$ cat config.mk
export PLATFORM = asap7
export DESIGN_NAME = bsram_stream_reader_flat
export DESIGN_NICKNAME = d
export VERILOG_FILES = /design/src/rtl/bsram_stream_reader_if.sv /design/src/rtl/bsram_stream_reader.sv /design/src/flat_wrapper.sv
export SDC_FILE = /design/constraint.sdc
export NUM_CORES = 1
export LEC_CHECK = 0
export BUFFER_PORTS_ARGS = -buffer_cell BUFx4_ASAP7_75t_R
export CORE_MARGIN = 1.2
export CORE_UTILIZATION = 58
export CORNER = TC
export DETAILED_ROUTE_END_ITERATION = 10
export GPL_ROUTABILITY_DRIVEN = 0
export PLACE_DENSITY = 0.8
export RECOVER_POWER = 25
export SETUP_SLACK_MARGIN = 2.0
export SLEW_MARGIN = 20
export SYNTH_ARGS = -nofsm -noshare
export SYNTH_HDL_FRONTEND = slang
export SYNTH_SLANG_ARGS = --single-unit
$ cat constraint.sdc
# times in ps, capacitances in fF
create_clock -name clk -period 430 [get_ports clk]
set_clock_uncertainty 15 [all_clocks]
set_input_delay 64.5 -clock clk [delete_from_list [all_inputs] [get_ports clk]]
set_output_delay 64.5 -clock clk [all_outputs]
set_load 2 [all_outputs]
$ cat src/rtl/bsram_stream_reader_if.sv
// Bundle of the command, BSRAM port-B and output-stream signals of the BSRAM stream reader.
// The master modport is the reader's view. The slave modport is the view of the surrounding logic (BSRAM, consumer, commander).
interface bsram_stream_reader_if #(
   parameter int ADDR_W = 13,
   parameter int DATA_W = 8,
   parameter int LEN_W  = 14
);
   logic              cmd_start;
   logic [ADDR_W-1:0] cmd_base;
   logic [LEN_W-1:0]  cmd_len;
   logic              busy;
   logic              done;
   logic [ADDR_W-1:0] adb;
   logic              ceb;
   logic              oce;
   logic [DATA_W-1:0] dout;
   logic              m_valid;
   logic [DATA_W-1:0] m_data;
   logic              m_ready;

   modport master (
      input  cmd_start, cmd_base, cmd_len, dout, m_ready,
      output busy, done, adb, ceb, oce, m_valid, m_data
   );

   modport slave (
      output cmd_start, cmd_base, cmd_len, dout, m_ready,
      input  busy, done, adb, ceb, oce, m_valid, m_data
   );
endinterface

$ cat src/rtl/bsram_stream_reader.sv
// Sequential read master for BSRAM port B: turns a (base, length) command into reads.
// It hides the fixed read latency and delivers the bytes through a credit-guarded skid FIFO as a valid/ready stream.
module bsram_stream_reader #(
   parameter int ADDR_W     = 13,
   parameter int DATA_W     = 8,
   parameter int LEN_W      = 14,
   parameter int RD_LAT     = 2,
   parameter int FIFO_DEPTH = 4
) (
   input  logic                  clk,
   input  logic                  rst,
   bsram_stream_reader_if.master bus_io
);
   localparam int PTR_W = $clog2(FIFO_DEPTH);
   localparam int CNT_W = PTR_W + 1;

   typedef enum logic [1:0] {
      S_IDLE,
      S_ISSUE,
      S_DRAIN,
      S_FINISH
   } state_t;

   state_t            state_q, state_d;
   logic [ADDR_W-1:0] addr_q, addr_d;
   logic [LEN_W-1:0]  remaining_q, remaining_d;
   logic [CNT_W-1:0]  inflight_q, inflight_d;
   logic [CNT_W-1:0]  count_q, count_d;
   logic [PTR_W-1:0]  wr_ptr_q, rd_ptr_q;
   logic [DATA_W-1:0] fifo_mem_q [FIFO_DEPTH];

   // The issue cycle is the first stage of the read pipeline.
   // Only the remaining RD_LAT-1 stages are registered, so RD_LAT must be at least 2.
   logic [RD_LAT-2:0] tag_q;

   logic              issue;
   logic              push;
   logic              pop;
   logic              fifo_empty;
   logic              fifo_full;
   logic              credit_ok;
   logic [CNT_W:0]    occupancy;

   assign push       = tag_q[RD_LAT-2];
   assign fifo_empty = (count_q == '0);
   assign fifo_full  = (count_q == CNT_W'(FIFO_DEPTH));
   assign pop        = !fifo_empty && bus_io.m_ready;

   // Count reads in flight as if they already occupy the FIFO. Then every issued read always has a free slot.
   assign occupancy  = {1'b0, inflight_q} + {1'b0, count_q};
   assign credit_ok  = (occupancy < (CNT_W+1)'(FIFO_DEPTH));
   assign issue      = (state_q == S_ISSUE) && (remaining_q != '0) && credit_ok;

   assign inflight_d = inflight_q + CNT_W'(issue) - CNT_W'(push);
   assign count_d    = count_q + CNT_W'(push) - CNT_W'(pop);

   always_comb begin
      state_d     = state_q;
      addr_d      = addr_q;
      remaining_d = remaining_q;
      case (state_q)
         S_IDLE: begin
            if (bus_io.cmd_start) begin
               addr_d      = bus_io.cmd_base;
               remaining_d = bus_io.cmd_len;
               state_d     = (bus_io.cmd_len == '0) ? S_FINISH : S_ISSUE;
            end
         end
         S_ISSUE: begin
            if (issue) begin
               addr_d      = addr_q + ADDR_W'(1);
               remaining_d = remaining_q - LEN_W'(1);
               if (remaining_q == LEN_W'(1)) begin
                  state_d = S_DRAIN;
               end
            end
         end
         S_DRAIN: begin
            // Look at next-state counts, so done follows the final handshake by one cycle.
            if (inflight_d == '0 && count_d == '0) begin
               state_d = S_FINISH;
            end
         end
         S_FINISH: begin
            state_d = S_IDLE;
         end
         default: begin
            state_d = S_IDLE;
         end
      endcase
   end

   always_ff @(posedge clk or posedge rst) begin
      if (rst) begin
         state_q     <= S_IDLE;
         addr_q      <= '0;
         remaining_q <= '0;
         inflight_q  <= '0;
         count_q     <= '0;
         wr_ptr_q    <= '0;
         rd_ptr_q    <= '0;
         tag_q       <= '0;
      end else begin
         state_q     <= state_d;
         addr_q      <= addr_d;
         remaining_q <= remaining_d;
         inflight_q  <= inflight_d;
         count_q     <= count_d;
         tag_q[0]    <= issue;
         for (int i = 1; i < RD_LAT - 1; i++) begin
            tag_q[i] <= tag_q[i-1];
         end
         if (push) begin
            wr_ptr_q <= wr_ptr_q + PTR_W'(1);
         end
         if (pop) begin
            rd_ptr_q <= rd_ptr_q + PTR_W'(1);
         end
      end
   end

   // Storage needs no reset: a slot is only visible after it has been written.
   always_ff @(posedge clk) begin
      if (push) begin
         fifo_mem_q[wr_ptr_q] <= bus_io.dout;
      end
   end

   assert property (@(posedge clk) disable iff (rst) !(push && fifo_full));

   assign bus_io.busy    = (state_q == S_ISSUE) || (state_q == S_DRAIN);
   assign bus_io.done    = (state_q == S_FINISH);
   assign bus_io.adb     = addr_q;
   assign bus_io.ceb     = issue;
   assign bus_io.oce     = bus_io.busy;
   assign bus_io.m_valid = !fifo_empty;
   assign bus_io.m_data  = fifo_empty ? '0 : fifo_mem_q[rd_ptr_q];
endmodule
$ cat src/flat_wrapper.sv
// flat-port wrapper written by rule: the top's interface ports become plain ports
module bsram_stream_reader_flat 
#(
   parameter int ADDR_W     = 13,
   parameter int DATA_W     = 8,
   parameter int LEN_W      = 14,
   parameter int RD_LAT     = 2,
   parameter int FIFO_DEPTH = 4
)
  (clk, rst, bus_io_cmd_start, bus_io_cmd_base, bus_io_cmd_len, bus_io_dout, bus_io_m_ready, bus_io_busy, bus_io_done, bus_io_adb, bus_io_ceb, bus_io_oce, bus_io_m_valid, bus_io_m_data);
  bsram_stream_reader_if #(.ADDR_W(ADDR_W), .DATA_W(DATA_W), .LEN_W(LEN_W)) bus_io_i ();
  input  logic clk;
  input  logic rst;
  input wire logic [$bits(bus_io_i.cmd_start)-1:0] bus_io_cmd_start;
  input wire logic [$bits(bus_io_i.cmd_base)-1:0] bus_io_cmd_base;
  input wire logic [$bits(bus_io_i.cmd_len)-1:0] bus_io_cmd_len;
  input wire logic [$bits(bus_io_i.dout)-1:0] bus_io_dout;
  input wire logic [$bits(bus_io_i.m_ready)-1:0] bus_io_m_ready;
  output wire logic [$bits(bus_io_i.busy)-1:0] bus_io_busy;
  output wire logic [$bits(bus_io_i.done)-1:0] bus_io_done;
  output wire logic [$bits(bus_io_i.adb)-1:0] bus_io_adb;
  output wire logic [$bits(bus_io_i.ceb)-1:0] bus_io_ceb;
  output wire logic [$bits(bus_io_i.oce)-1:0] bus_io_oce;
  output wire logic [$bits(bus_io_i.m_valid)-1:0] bus_io_m_valid;
  output wire logic [$bits(bus_io_i.m_data)-1:0] bus_io_m_data;
  assign bus_io_i.cmd_start = bus_io_cmd_start;
  assign bus_io_i.cmd_base = bus_io_cmd_base;
  assign bus_io_i.cmd_len = bus_io_cmd_len;
  assign bus_io_i.dout = bus_io_dout;
  assign bus_io_i.m_ready = bus_io_m_ready;
  assign bus_io_busy = bus_io_i.busy;
  assign bus_io_done = bus_io_i.done;
  assign bus_io_adb = bus_io_i.adb;
  assign bus_io_ceb = bus_io_i.ceb;
  assign bus_io_oce = bus_io_i.oce;
  assign bus_io_m_valid = bus_io_i.m_valid;
  assign bus_io_m_data = bus_io_i.m_data;
  bsram_stream_reader #(.ADDR_W(ADDR_W), .DATA_W(DATA_W), .LEN_W(LEN_W), .RD_LAT(RD_LAT), .FIFO_DEPTH(FIFO_DEPTH)) u_core (.clk(clk), .rst(rst), .bus_io(bus_io_i));
endmodule
# == Yosys cells after proc, flatten, opt, wreduce, memory -nomap -nowiden ==
# Memories as Yosys holds them, arrays and structs flattened.
# Index checks and enable logic that the tools add are counted.
# op_classes
n_mux,15
n_eq_ne,8
order_cmp,1
addsub,9
reduce_logical,15
# ops
cell,count
14-bit 2-to-1 mux,2
14-bit case mux with 2 select lines,1
13-bit 2-to-1 mux,2
13-bit case mux with 2 select lines,1
14-bit by 1-bit == test with 1-bit output (second input constant),1
14-bit zero test,1
14-bit nonzero test,1
14-bit by 1-bit subtractor with 14-bit output (second input constant),1
13-bit by 1-bit adder with 13-bit output (second input constant),1
2-bit 2-to-1 mux,5
3-bit zero test,3
8-bit 2-to-1 mux,1
2-bit case mux with 4 select lines,1
3-bit by 1-bit adder with 3-bit output,2
3-bit by 1-bit subtractor with 3-bit output,2
2-bit by 1-bit adder with 2-bit output (second input constant),2
3-bit by 3-bit adder with 4-bit output,1
2-bit == test (second input constant),2
1-bit logical AND,4
4-bit by 3-bit less-than comparator with 1-bit output (second input constant),1
2-bit by 1-bit inequality test with 1-bit output (second input constant),2
2-bit inequality test (second input constant),2
4-bit AND reduction,1
3-bit AND reduction,1
6 further kinds,7
# word_totals
output_inout_bits,26
inputBits,39
memories,1
ff_bits,40
mem_bits_rw,32
word_cells,57
# mem_list
memory,words,width,read_ports,rd_ports_with_merged_regs,wr,line,text
u_core.fifo_mem_q,4,8,1,0,1,bsram_stream_reader.sv:30,logic [DATA_W-1:0] fifo_mem_q [FIFO_DEPTH];

# == Longest topological paths before layout ==
# Gate-level depths: netlist (run 1).
# depth
word_depth,9
ltp_mapped,10
mapped_depth_nobuf,9

# == Worst setup path after synthesis (run 1) ==
# Ideal clock, no wire load.
# synth_path
path_kind,register to register
from,register u_core.count_q[1]
to,register u_core.state_q[0]
synth_period_minus_slack_ps,409.6
required_ps,393.3
t_arrival_ps,372.8
slack_ps,20.4
path_buffers,1
stages_incl_launch_ff,10
setup_ps,21.7
cell_sequence,DFFASRHQNx1 AOI211x1 OR5x1 BUFx2 OA211x2 NOR2x1 FAx1 OR4x1 NOR3x1 AO32x1
# synth_via
elab_chain_cells,9
elab_cells_between_ends,16
classes_between,add/sub (5); order compare (1); eq/ne (2); reduce/logical (8)
# synth_rtl
element,line,text
from (decl),bsram_stream_reader.sv:28,"logic [CNT_W-1:0] count_q, count_d;"
from (signal assigned),bsram_stream_reader.sv:108,count_q <= count_d;
3-bit by 3-bit adder with 4-bit output,bsram_stream_reader.sv:50,"assign occupancy = {1'b0, inflight_q} + {1'b0, count_q};"
4-bit by 3-bit less-than comparator with 1-bit output,bsram_stream_reader.sv:51,assign credit_ok = (occupancy < (CNT_W+1)'(FIFO_DEPTH));
1-bit logical AND,bsram_stream_reader.sv:52,assign issue = (state_q == S_ISSUE) && (remaining_q != '0) && credit_ok;
3-bit by 1-bit adder with 3-bit output,bsram_stream_reader.sv:54,assign inflight_d = inflight_q + CNT_W'(issue) - CNT_W'(push);
3-bit by 1-bit subtractor with 3-bit output,bsram_stream_reader.sv:54,
via u_core.inflight_d[1],bsram_stream_reader.sv:27,"logic [CNT_W-1:0] inflight_q, inflight_d;"
3-bit zero test,bsram_stream_reader.sv:80,if (inflight_d == '0 && count_d == '0) begin
1-bit logical AND,bsram_stream_reader.sv:80,
2-bit by 1-bit inequality test with 1-bit output (no source line),--,
4-bit AND reduction (no source line),--,
to (signal assigned),bsram_stream_reader.sv:104,state_q <= state_d;
to (decl),bsram_stream_reader.sv:24,"state_t state_q, state_d;"
# The timed path passes the listed nets, and every way through them passes these cells.
# A chain may end at the register's enable or synchronous reset.

# == Worst setup path after layout (run 1) ==
# layout_path
from,register u_core.remaining_q[9]
to,register u_core.state_q[0]
# layout_via
elab_chain_cells,9
elab_cells_between_ends,12
classes_between,add/sub (2); eq/ne (4); reduce/logical (6)
# layout_rtl
element,line,text
from (decl),bsram_stream_reader.sv:26,"logic [LEN_W-1:0] remaining_q, remaining_d;"
from (signal assigned),bsram_stream_reader.sv:106,remaining_q <= remaining_d;
14-bit nonzero test,bsram_stream_reader.sv:52,
1-bit logical AND (2 in series),bsram_stream_reader.sv:52,
3-bit by 1-bit adder with 3-bit output,bsram_stream_reader.sv:54,
3-bit by 1-bit subtractor with 3-bit output,bsram_stream_reader.sv:54,
via u_core.inflight_d[1],bsram_stream_reader.sv:27,
3-bit zero test,bsram_stream_reader.sv:80,
1-bit logical AND,bsram_stream_reader.sv:80,
2-bit by 1-bit inequality test with 1-bit output (no source line),--,
4-bit AND reduction (no source line),--,
# The timed path passes the listed nets, and every way through them passes these cells.

==> results.json, run 1 <==
{
  "netlist_area_um2": 60.8,
  "timing.setup.tns_ps": 0,
  "rsz0062_at_grt": "no",
  "synth-seq-cells": 72,
  "via_count": 4538,
  "setup_viol": 0,
  "crit_fanout": 7,
  "cts_made_buffers": 9,
  "synthAdderAreaFrac": 0.00672,
  "peakVddDrop_mv": 7.49,
  "yosysWarnings": 1,
  "synth-simple-area-share": 0.214,
  "hp-class": "primary input to flop",
  "dieArea_um2": 160,
  "p_total_mw": 1.16,
  "power-per-cell-area_nw_per_um2": 16200,
  "max_cap_viol_count": 0,
  "path_clk_slew_ps": 37,
  "ant_nets": 0,
  "cts_resized": 0,
  "ff_latch_area_um2": 24.5,
  "seq_area_frac_synth": 0.403,
  "fp.coreArea_um2": 101,
  "wl_mm": 1.19,
  "worstPathArrival_ps": 448,
  "cts_tree": "done",
  "cts_root_buf": "BUFx2",
  "postCtsSetupRepairBufs": 0,
  "fmax_ghz": 2.41,
  "clock_latency_ps": 65,
  "tightest_slew_ps": 178,
  "ys.flop_type": "DFFASRHQNx1",
  "dp_slack_ps": 24.2,
  "worstSetupStartpointType": "flop",
  "die_w_um": 12.6,
  "post-route-period-util": 0.965,
  "drc": 0,
  "clockBufferDepth": 2,
  "grt-ovfl-total": 0,
  "placed_area_um2": 70.5,
  "finalHoldViolations": 0,
  "rows": 37,
  "clock_sinks": 72,
  "initial_utilization": 0.599,
  "drive_above_1_share": 0.338,
  "synth_cell_types": 34,
  "synth-async-reset-ratio": 0.556,
  "wl_per_cell_um": 1.88,
  "wl_m3_um": 574,
  "diodes": 0,
  "final_common_cell": "BUFx4",
  "dr.pass1.iters": 2,
  "multi_input_area_um2": 31.4,
  "grt_max_degree": 41,
  "required_ps": 463,
  "wl_m2_um": 426,
  "stdcell_area_um2": 71.9,
  "avgSynthCellArea_um2": 0.135,
  "slew_headroom": 0.444,
  "final_cell_mix": "BUFx4 (64), INVx1 (51), DFFASRHQNx1 (40), TIEHIx1 (40), NAND2x1 (37)",
  "drtIter0Drc": 88,
  "fin_crit_ps": 415,
  "die_h_um": 12.6,
  "numPortBuffers": 64,
  "worst_slack_ps": 15.2,
  "synth_compound_area_frac": 0.270,
  "p_leak_nw": 55.8,
  "outcome": "complete, no violations",
  "worstSetupPathType": "flop to flop",
  "grt_pass1_vias": 4276,
  "synth_cells": 451,
  "syn2layout_area_growth_pct": 18.2,
  "worstSetupEndpointType": "flop",
  "m4WireLength_um": 127,
  "vias_per_cell": 7.17,
  "grt_usage": 0.0926,
  "nNetsFinal": 595,
  "h-tree-depth": 3,
  "fillers": 561,
  "dp_hpwl_um": 861,
  "slew_viol_final": 0,
  "dp_cells": 616,
  "synthXorXnorAreaFrac": 0.0264,
  "grt_pass1_wl_mm": 1.98,
  "synth_comb_area_leader": "compound AO/OA/AOI/OAI gates",
  "instances_no_fill": 633,
  "num_io_pins": 65
}
==> critical path, cell delays in order, from the launching register on <==
cell and delay (ps):
DFFASRHQNx1 76, AND4x1 50, AND5x2 59, OA211x2 37, NOR2x1 17, FAx1 55
OR4x1 47, NOR3x1 16, AO32x1 25
==> flip-flops by register name, summed over array words and instances (netlist names) <==
signal / cells
u_core.bus_io.adb: 13
u_core.wr_ptr_q: 2
u_core.fifo_mem_q: 32
u_core.inflight_q: 3
u_core.remaining_q: 14
u_core.rd_ptr_q: 2
u_core.count_q: 3
u_core.state_q: 2
u_core.push: 1
==> power breakdown <==
group / switching (mW) / total (mW) / internal [mW]
clock: 0.0720 / 0.109 / 0.0365
combinational: 0.279 / 0.605 / 0.326
sequential: 0.0910 / 0.450 / 0.359
==> synthesized netlist by cell type (3+ instances only) <==
cell | number | area, um^2
INVx1 | 51 | 2.23
DFFASRHQNx1 | 40 | 15.2
NAND2x1 | 37 | 3.24
OA211x2 | 34 | 3.97
AO21x1 | 33 | 2.89
NOR2x1 | 33 | 2.89
DFFHQNx1 | 32 | 9.33
BUFx2 | 29 | 2.11
OA21x2 | 25 | 2.55
AND3x1 | 24 | 2.10
AOI21x1 | 18 | 2.10
OAI22x1 | 16 | 2.33
AND2x2 | 9 | 0.787
OR4x1 | 8 | 0.816
OR3x1 | 7 | 0.612
XNOR2x2 | 7 | 1.12
AO32x1 | 6 | 0.700
OA22x2 | 5 | 0.729
AND4x1 | 4 | 0.408
AOI22x1 | 4 | 0.583
NOR3x1 | 4 | 0.642
OR5x1 | 3 | 0.350
XOR2x2 | 3 | 0.481
==> through the flow <==
stage               hold WS, ps  utilization
floorplan                  43.1            -
global placement           44.7        0.695
detailed placement         45.9        0.695
CTS                        1.91        0.708
global route             0.0293        0.708
finish                     4.17        0.708
==> area by class of cell <==
cell class,instances,share of cell area
clock inverter,4,0.00487
timing repair buffer,86,0.118
sequential,72,0.341
tie,40,0.0244
clock buffer,12,0.0134
multi-input combinational,294,0.437
inverter,51,0.0310
tap,74,0.0300
==> routing by layer <==
| layer | GRT usage | vias to the layer above | share of wire |
|---|---|---|---|
| M1 | - | 1732 | - |
| M2 | 0.212 | 2424 | 0.36 |
| M3 | 0.179 | 321 | 0.48 |
| M4 | 0.0199 | 61 | 0.11 |
| M5 | 0.0435 | 0 | 0.053 |
| M6 | 0 | 0 | 0 |
| M7 | 0 | - | 0 |
==> logic make-up after synthesis <==
kind of cell | count (synthesis)
DFF | 72
adders and majority gates | 2
AOI/OAI and AO/OA | 145
buffers and inverters | 84
and+or+nand+nor | 137
other | 1
xor gates and xnor gates | 10
==> repair_timing <==
| action | CTS | global route |
|---|---|---|
| endpoints found under the hold margin | 0 | 1 |
| hold buffers | 0 | 1 |
| endpoints found under the setup margin | 0 | 0 |
==> worst paths after layout <==
path,slack [ps],cells past startpoint,startpoint,end
max in group asynchronous,315,3,rst,u_core.bus_io.adb[12]
hold reg to reg,44,1,u_core.remaining_q[6],u_core.remaining_q[6]
setup / recovery,15,8,u_core.remaining_q[9],u_core.state_q[0]
hold / removal,4,3,bus_io_cmd_base[2],u_core.bus_io.adb[2]
min in group asynchronous,44,3,rst,u_core.bus_io.adb[7]
setup reg to reg,15,8,u_core.remaining_q[9],u_core.state_q[0]
No activity file was read; power rests on OpenSTA's default activity.
==> run 2, diff against run 1 <==
Settings changed: CELL_PAD_IN_SITES_DETAIL_PLACEMENT set to 1, CELL_PAD_IN_SITES_GLOBAL_PLACEMENT set to 1, CORE_UTILIZATION 58 to 46, PLACE_DENSITY 0.8 to 0.79, RECOVER_POWER 25 to 50.
==> run 2 against run 1 <==
- non-clock buffer count decreased by 1
- design area rose by 0.81%
- critical path type unchanged
- largest cell class unchanged
- critical path depth is the same
==> results.json, run 2 (synthesis results as in run 1) <==
{
  "outcome": "complete, no violations",
  "slew_headroom": 0.459,
  "crit_fanout": 7,
  "grt_max_degree": 38,
  "vias_per_cell": 7.16,
  "grt_pass1_wl_mm": 2.13,
  "cp_cell_sequence": "AND4x1, AND5x2, OA211x2, NOR2x1, FAx1, OR4x1, NOR3x1, AO32x1",
  "fmax_ghz": 2.43,
  "finalHoldViolations": 0,
  "grt_pass1_vias": 4468,
  "required_ps": 460,
  "ant_nets": 0,
  "tightest_slew_ps": 173,
  "clockBufferDepth": 2,
  "wl_mm": 1.31,
  "rsz0062_at_grt": "no",
  "die_w_um": 13.9,
  "clock_sinks": 72,
  "dr.pass1.iters": 4,
  "dp_slack_ps": 21.0,
  "cts_made_buffers": 9,
  "initial_utilization": 0.468,
  "timing.setup.tns_ps": 0,
  "drtIter0Drc": 105,
  "drive_above_1_share": 0.337,
  "final_common_cell": "BUFx4",
  "grt_usage": 0.0850,
  "nNetsFinal": 594,
  "via_count": 4594,
  "drc": 0,
  "multi_input_area_um2": 31.4,
  "numPortBuffers": 64,
  "largest_reg_flops": 32,
  "diodes": 0,
  "syn2layout_area_growth_pct": 19.2,
  "grt-ovfl-total": 0,
  "peakVddDrop_mv": 5.84,
  "crit_path_top_delay_cell": "DFFASRHQNx1",
  "worstSetupStartpointType": "flop",
  "cts_resized": 0,
  "cts_tree": "done",
  "h-tree-depth": 3,
  "dp_hpwl_um": 963,
  "post-route-period-util": 0.957,
  "endpoint": "u_core.state_q[0]",
  "p_leak_nw": 56.4,
  "num_io_pins": 65,
  "ff_latch_area_um2": 24.5,
  "postCtsHoldBufs": 0,
  "fin_crit_ps": 412,
  "max_cap_viol_count": 0,
  "reg2reg_depth": 8,
  "p_total_mw": 1.19,
  "hold_ws_ps": 9.69,
  "worstSetupEndpointType": "flop",
  "fp.coreArea_um2": 130,
  "crit_path_max_incr_delay_ps": 73,
  "hp-class": "primary input to flop",
  "final_cell_mix": "BUFx4 (74), INVx1 (51), DFFASRHQNx1 (40), TIEHIx1 (40), NAND2x1 (37)",
  "fillers": 921,
  "power-per-cell-area_nw_per_um2": 16400,
  "worstSetupPathType": "flop to flop",
  "die_h_um": 13.9,
  "postCtsSetupRepairBufs": 0,
  "clock_latency_ps": 64,
  "wl_per_cell_um": 2.05,
  "worst_slack_ps": 18.4,
  "slew_viol_final": 0,
  "r2r_end": "u_core.state_q[0]",
  "largest_register": "u_core.fifo_mem_q",
  "rrSetupSlack_ps": 18,
  "crit_start": "u_core.remaining_q[9]",
  "path_clk_slew_ps": 25,
  "worstPathArrival_ps": 442,
  "utilization": 0.558,
  "regToRegStartpoint": "u_core.remaining_q[9]",
  "cts_root_buf": "BUFx4",
  "setup_viol": 0,
  "rows": 42,
  "dieArea_um2": 193
}
## run 2: cell types whose count changed in the layout (fill, tap and decap cells not counted)
cell | previous run | this run
BUFx10 | 0 | 1
BUFx6f | 1 | 2
BUFx3 | 19 | 16
BUFx2 | 12 | 4
BUFx4f | 2 | 0
BUFx4 | 64 | 74
## run 2: metrics by stage
step	cells	area [um^2]
finish	642	72.4
global route	642	72.4
CTS	642	72.5
detailed placement	626	70.8
global placement	626	70.8
floorplan	490	62.5
## run 2: layout make-up
cell class,count,area share
Tap cell,84,0.0338
Multi-Input combinational cell,294,0.434
Clock buffer,12,0.0179
Inverter,51,0.0308
Timing Repair Buffer,85,0.117
Clock inverter,4,0.00483
Tie cell,40,0.0242
Sequential cell,72,0.338
## run 2: worst max-delay path, delay by kind of cell (launching register included)
kind / cells / cell delay (ps)
simple gates: 5 / 190
flops: 1 / 73
compound gates: 2 / 63
fa+ha+maj: 1 / 52
## run 2: metal layers
metal,part of all wire,track usage,wire [um]
M6,0,0,0
M3,0.49,0.168,645
M2,0.39,0.193,513
M4,0.075,0.0213,98
M5,0.043,0.0338,56
M7,0,0,0
## run 2: worst min-delay path by stage
stage / slack [ps] / cells past startpoint / start / endpoint
2_1_floorplan: 43 / 1 / u_core.remaining_q[6] / u_core.remaining_q[6]
3_3_place_gp: 45 / 1 / u_core.remaining_q[6] / u_core.remaining_q[6]
3_5_place_dp: 46 / 1 / u_core.remaining_q[6] / u_core.remaining_q[6]
4_1_cts: 8 / 3 / bus_io_cmd_base[2] / u_core.bus_io.adb[2]
5_1_grt: 7 / 3 / bus_io_cmd_base[2] / u_core.bus_io.adb[2]
6_report: 10 / 3 / bus_io_cmd_base[2] / u_core.bus_io.adb[2]
## run 2: report_power, final
part           internal (mW)  switching [mW]
Clock                 0.0584          0.0740
Combinational          0.325           0.278
Sequential             0.360          0.0940
==> run 3, diff against run 2 <==
Clock period 430 ps to 400 ps, I/O delays scaled along.
==> run 3 against run 2 <==
- clock-buffer cell count increased by 1
- sequential share of layout area shrank 0.53 points
- critical path depth unchanged
- via count shrank 0.41%
- critical path type unchanged
- cell count is 1.4% higher
- setup slack worse by 12 ps
- combinational power increased by 10%
- first-iteration DRC count up 6.7%
- critical endpoint unchanged
- die area did not move
- sequential power grew 6.8%
- largest power group unchanged
==> results.json, run 3 (synthesis results as in run 1) <==
{
  "outcome": "complete, no violations",
  "final_common_cell": "BUFx4",
  "syn2layout_area_growth_pct": 21.1,
  "power-per-cell-area_nw_per_um2": 17900,
  "p_leak_nw": 58.4,
  "hp-class": "primary input to flop",
  "clock_sinks": 72,
  "wl_per_cell_um": 2.04,
  "largest_reg_flops": 32,
  "rrSetupSlack_ps": 6,
  "dr.pass1.iters": 4,
  "largest_register": "u_core.fifo_mem_q",
  "grt-ovfl-total": 0,
  "worst_slack_ps": 6.14,
  "dp_slack_ps": -0.817,
  "cts_made_buffers": 9,
  "p_int_mw": 0.830,
  "crit_fanout": 7,
  "dieArea_um2": 193,
  "wl_m2_um": 516,
  "final_cell_mix": "BUFx4 (73), INVx1 (51), DFFASRHQNx1 (40), TIEHIx1 (40), NAND2x1 (37)",
  "instances_no_fill": 651,
  "h-tree-depth": 3,
  "min_to": "u_core.bus_io.adb[3]",
  "worstPathArrival_ps": 426,
  "via_count": 4575,
  "slew_viol_final": 0,
  "grt_usage": 0.0880,
  "pwr-share-seq": 0.369,
  "swShare": 0.368,
  "fin_crit_ps": 394,
  "worstSetupPathType": "flop to flop",
  "grt_max_degree": 41,
  "diodes": 0,
  "utilization": 0.567,
  "r2r_end": "u_core.state_q[0]",
  "cts_tree": "done",
  "wl_mm": 1.33,
  "crit_path_max_incr_delay_ps": 63,
  "grt_pass1_vias": 4432,
  "fp.coreArea_um2": 130,
  "vias_per_cell": 7.03,
  "clock_latency_ps": 64,
  "dp_hpwl_um": 966,
  "ant_nets": 0,
  "worstSetupEndpointType": "flop",
  "rsz0062_at_grt": "yes",
  "power_switching_mw": 0.483,
  "postCtsHoldBufs": 0,
  "required_ps": 432,
  "die_w_um": 13.9,
  "nNetsFinal": 603,
  "drc": 0,
  "stdcell_area_um2": 73.6,
  "clkPwrFrac": 0.126,
  "grt_pass1_wl_mm": 2.18,
  "max_cap_viol_count": 0,
  "highest_layer": "M5",
  "rows": 42,
  "hold_depth": 3,
  "dp_cells": 632,
  "hold_start": "bus_io_cmd_base[3]",
  "cts_root_buf": "BUFx4",
  "slew_headroom": 0.434,
  "reg2reg_depth": 8,
  "placed_area_um2": 71.4,
  "drive_above_1_share": 0.353,
  "finalHoldViolations": 0,
  "initial_utilization": 0.468,
  "peakVddDrop_mv": 6.03,
  "power_frac_comb": 0.505,
  "numPortBuffers": 64,
  "worstSetupStartpointType": "flop",
  "setup_viol": 0,
  "clockBufferDepth": 2,
  "tightest_slew_ps": 181,
  "post-route-period-util": 0.985,
  "regToRegStartpoint": "u_core.remaining_q[2]",
  "cp_cell_sequence": "AND4x2, AND5x2, OA211x2, NOR2x1, FAx1, OR4x1, NOR3x1, AO32x1",
  "crit_path_top_delay_cell": "DFFASRHQNx1",
  "drtIter0Drc": 112,
  "die_h_um": 13.9,
  "wl_m3_um": 652,
  "num_io_pins": 65,
  "m4WireLength_um": 105,
  "fmax_ghz": 2.54,
  "path_clk_slew_ps": 24
}
==> run 3: cell types whose count changed in the layout (fill, tap and decap cells not counted), sizes merged <==
cell,delta
BUF,+10
INV,-1
==> run 3: cell type report <==
cell class	instances	area, um^2
Fill cell	961	56.2
Clock buffer	13	1.75
Tap cell	84	2.45
Timing Repair Buffer	94	9.16
Inverter	51	2.23
Multi-Input combinational cell	294	31.5
Clock inverter	3	0.248
Tie cell	40	1.75
Sequential cell	72	24.5
==> run 3: metrics by stage <==
stage	TNS [ps]	hold slack (ps)	total power, mW
floorplan	0	43.1	0.990
global placement	0	47.1	1.15
detailed placement	-0.817	48.6	1.16
CTS	0	3.56	1.32
global route	-4.57	1.86	1.37
finish	0	5.76	1.31
==> run 3: how the worst max path moves through the flow <==
stage | start | to | slack [ps]
2_1_floorplan | u_core.remaining_q[8] | u_core.state_q[0] | 3
3_3_place_gp | u_core.remaining_q[6] | u_core.state_q[0] | 9
3_5_place_dp | u_core.remaining_q[7] | u_core.state_q[0] | -0.8
4_1_cts | u_core.remaining_q[7] | u_core.state_q[0] | 5
5_1_grt | u_core.remaining_q[2] | u_core.state_q[0] | -5
6_report | u_core.remaining_q[2] | u_core.state_q[0] | 6
==> run 3: routing by layer <==
| metal | track usage | vias to the layer above |
|---|---|---|
| M1 | - | 1748 |
| M2 | 0.200 | 2551 |
| M3 | 0.173 | 220 |
| M4 | 0.0219 | 56 |
| M5 | 0.0363 | 0 |
| M6 | 0 | 0 |
| M7 | 0 | - |
==> run 3: worst max-delay path: cells and delay by family, from the launching register on <==
kind | cells | cell delay (ps)
AO/OA/AOI/OAI | 2 | 63
adder cells (fa/ha/maj) | 1 | 57
flip-flops | 1 | 63
AND/OR/NAND/NOR | 5 | 177
==> run 3: power by group through the flow <==
stage	logic (mW)	registers, mW	clock network (mW)
finish	0.664	0.485	0.165
global route	0.698	0.495	0.175
CTS	0.667	0.486	0.168
detailed placement	0.664	0.495	0
global placement	0.655	0.491	0
floorplan	0.497	0.493	0
==> run 3: repair_timing <==
action | 4_1_cts | 5_1_grt
setup endpoints to repair | 1 | 1
resized for setup | 0 | 1
setup buffers | 0 | 3
pin swaps | 2 | 3
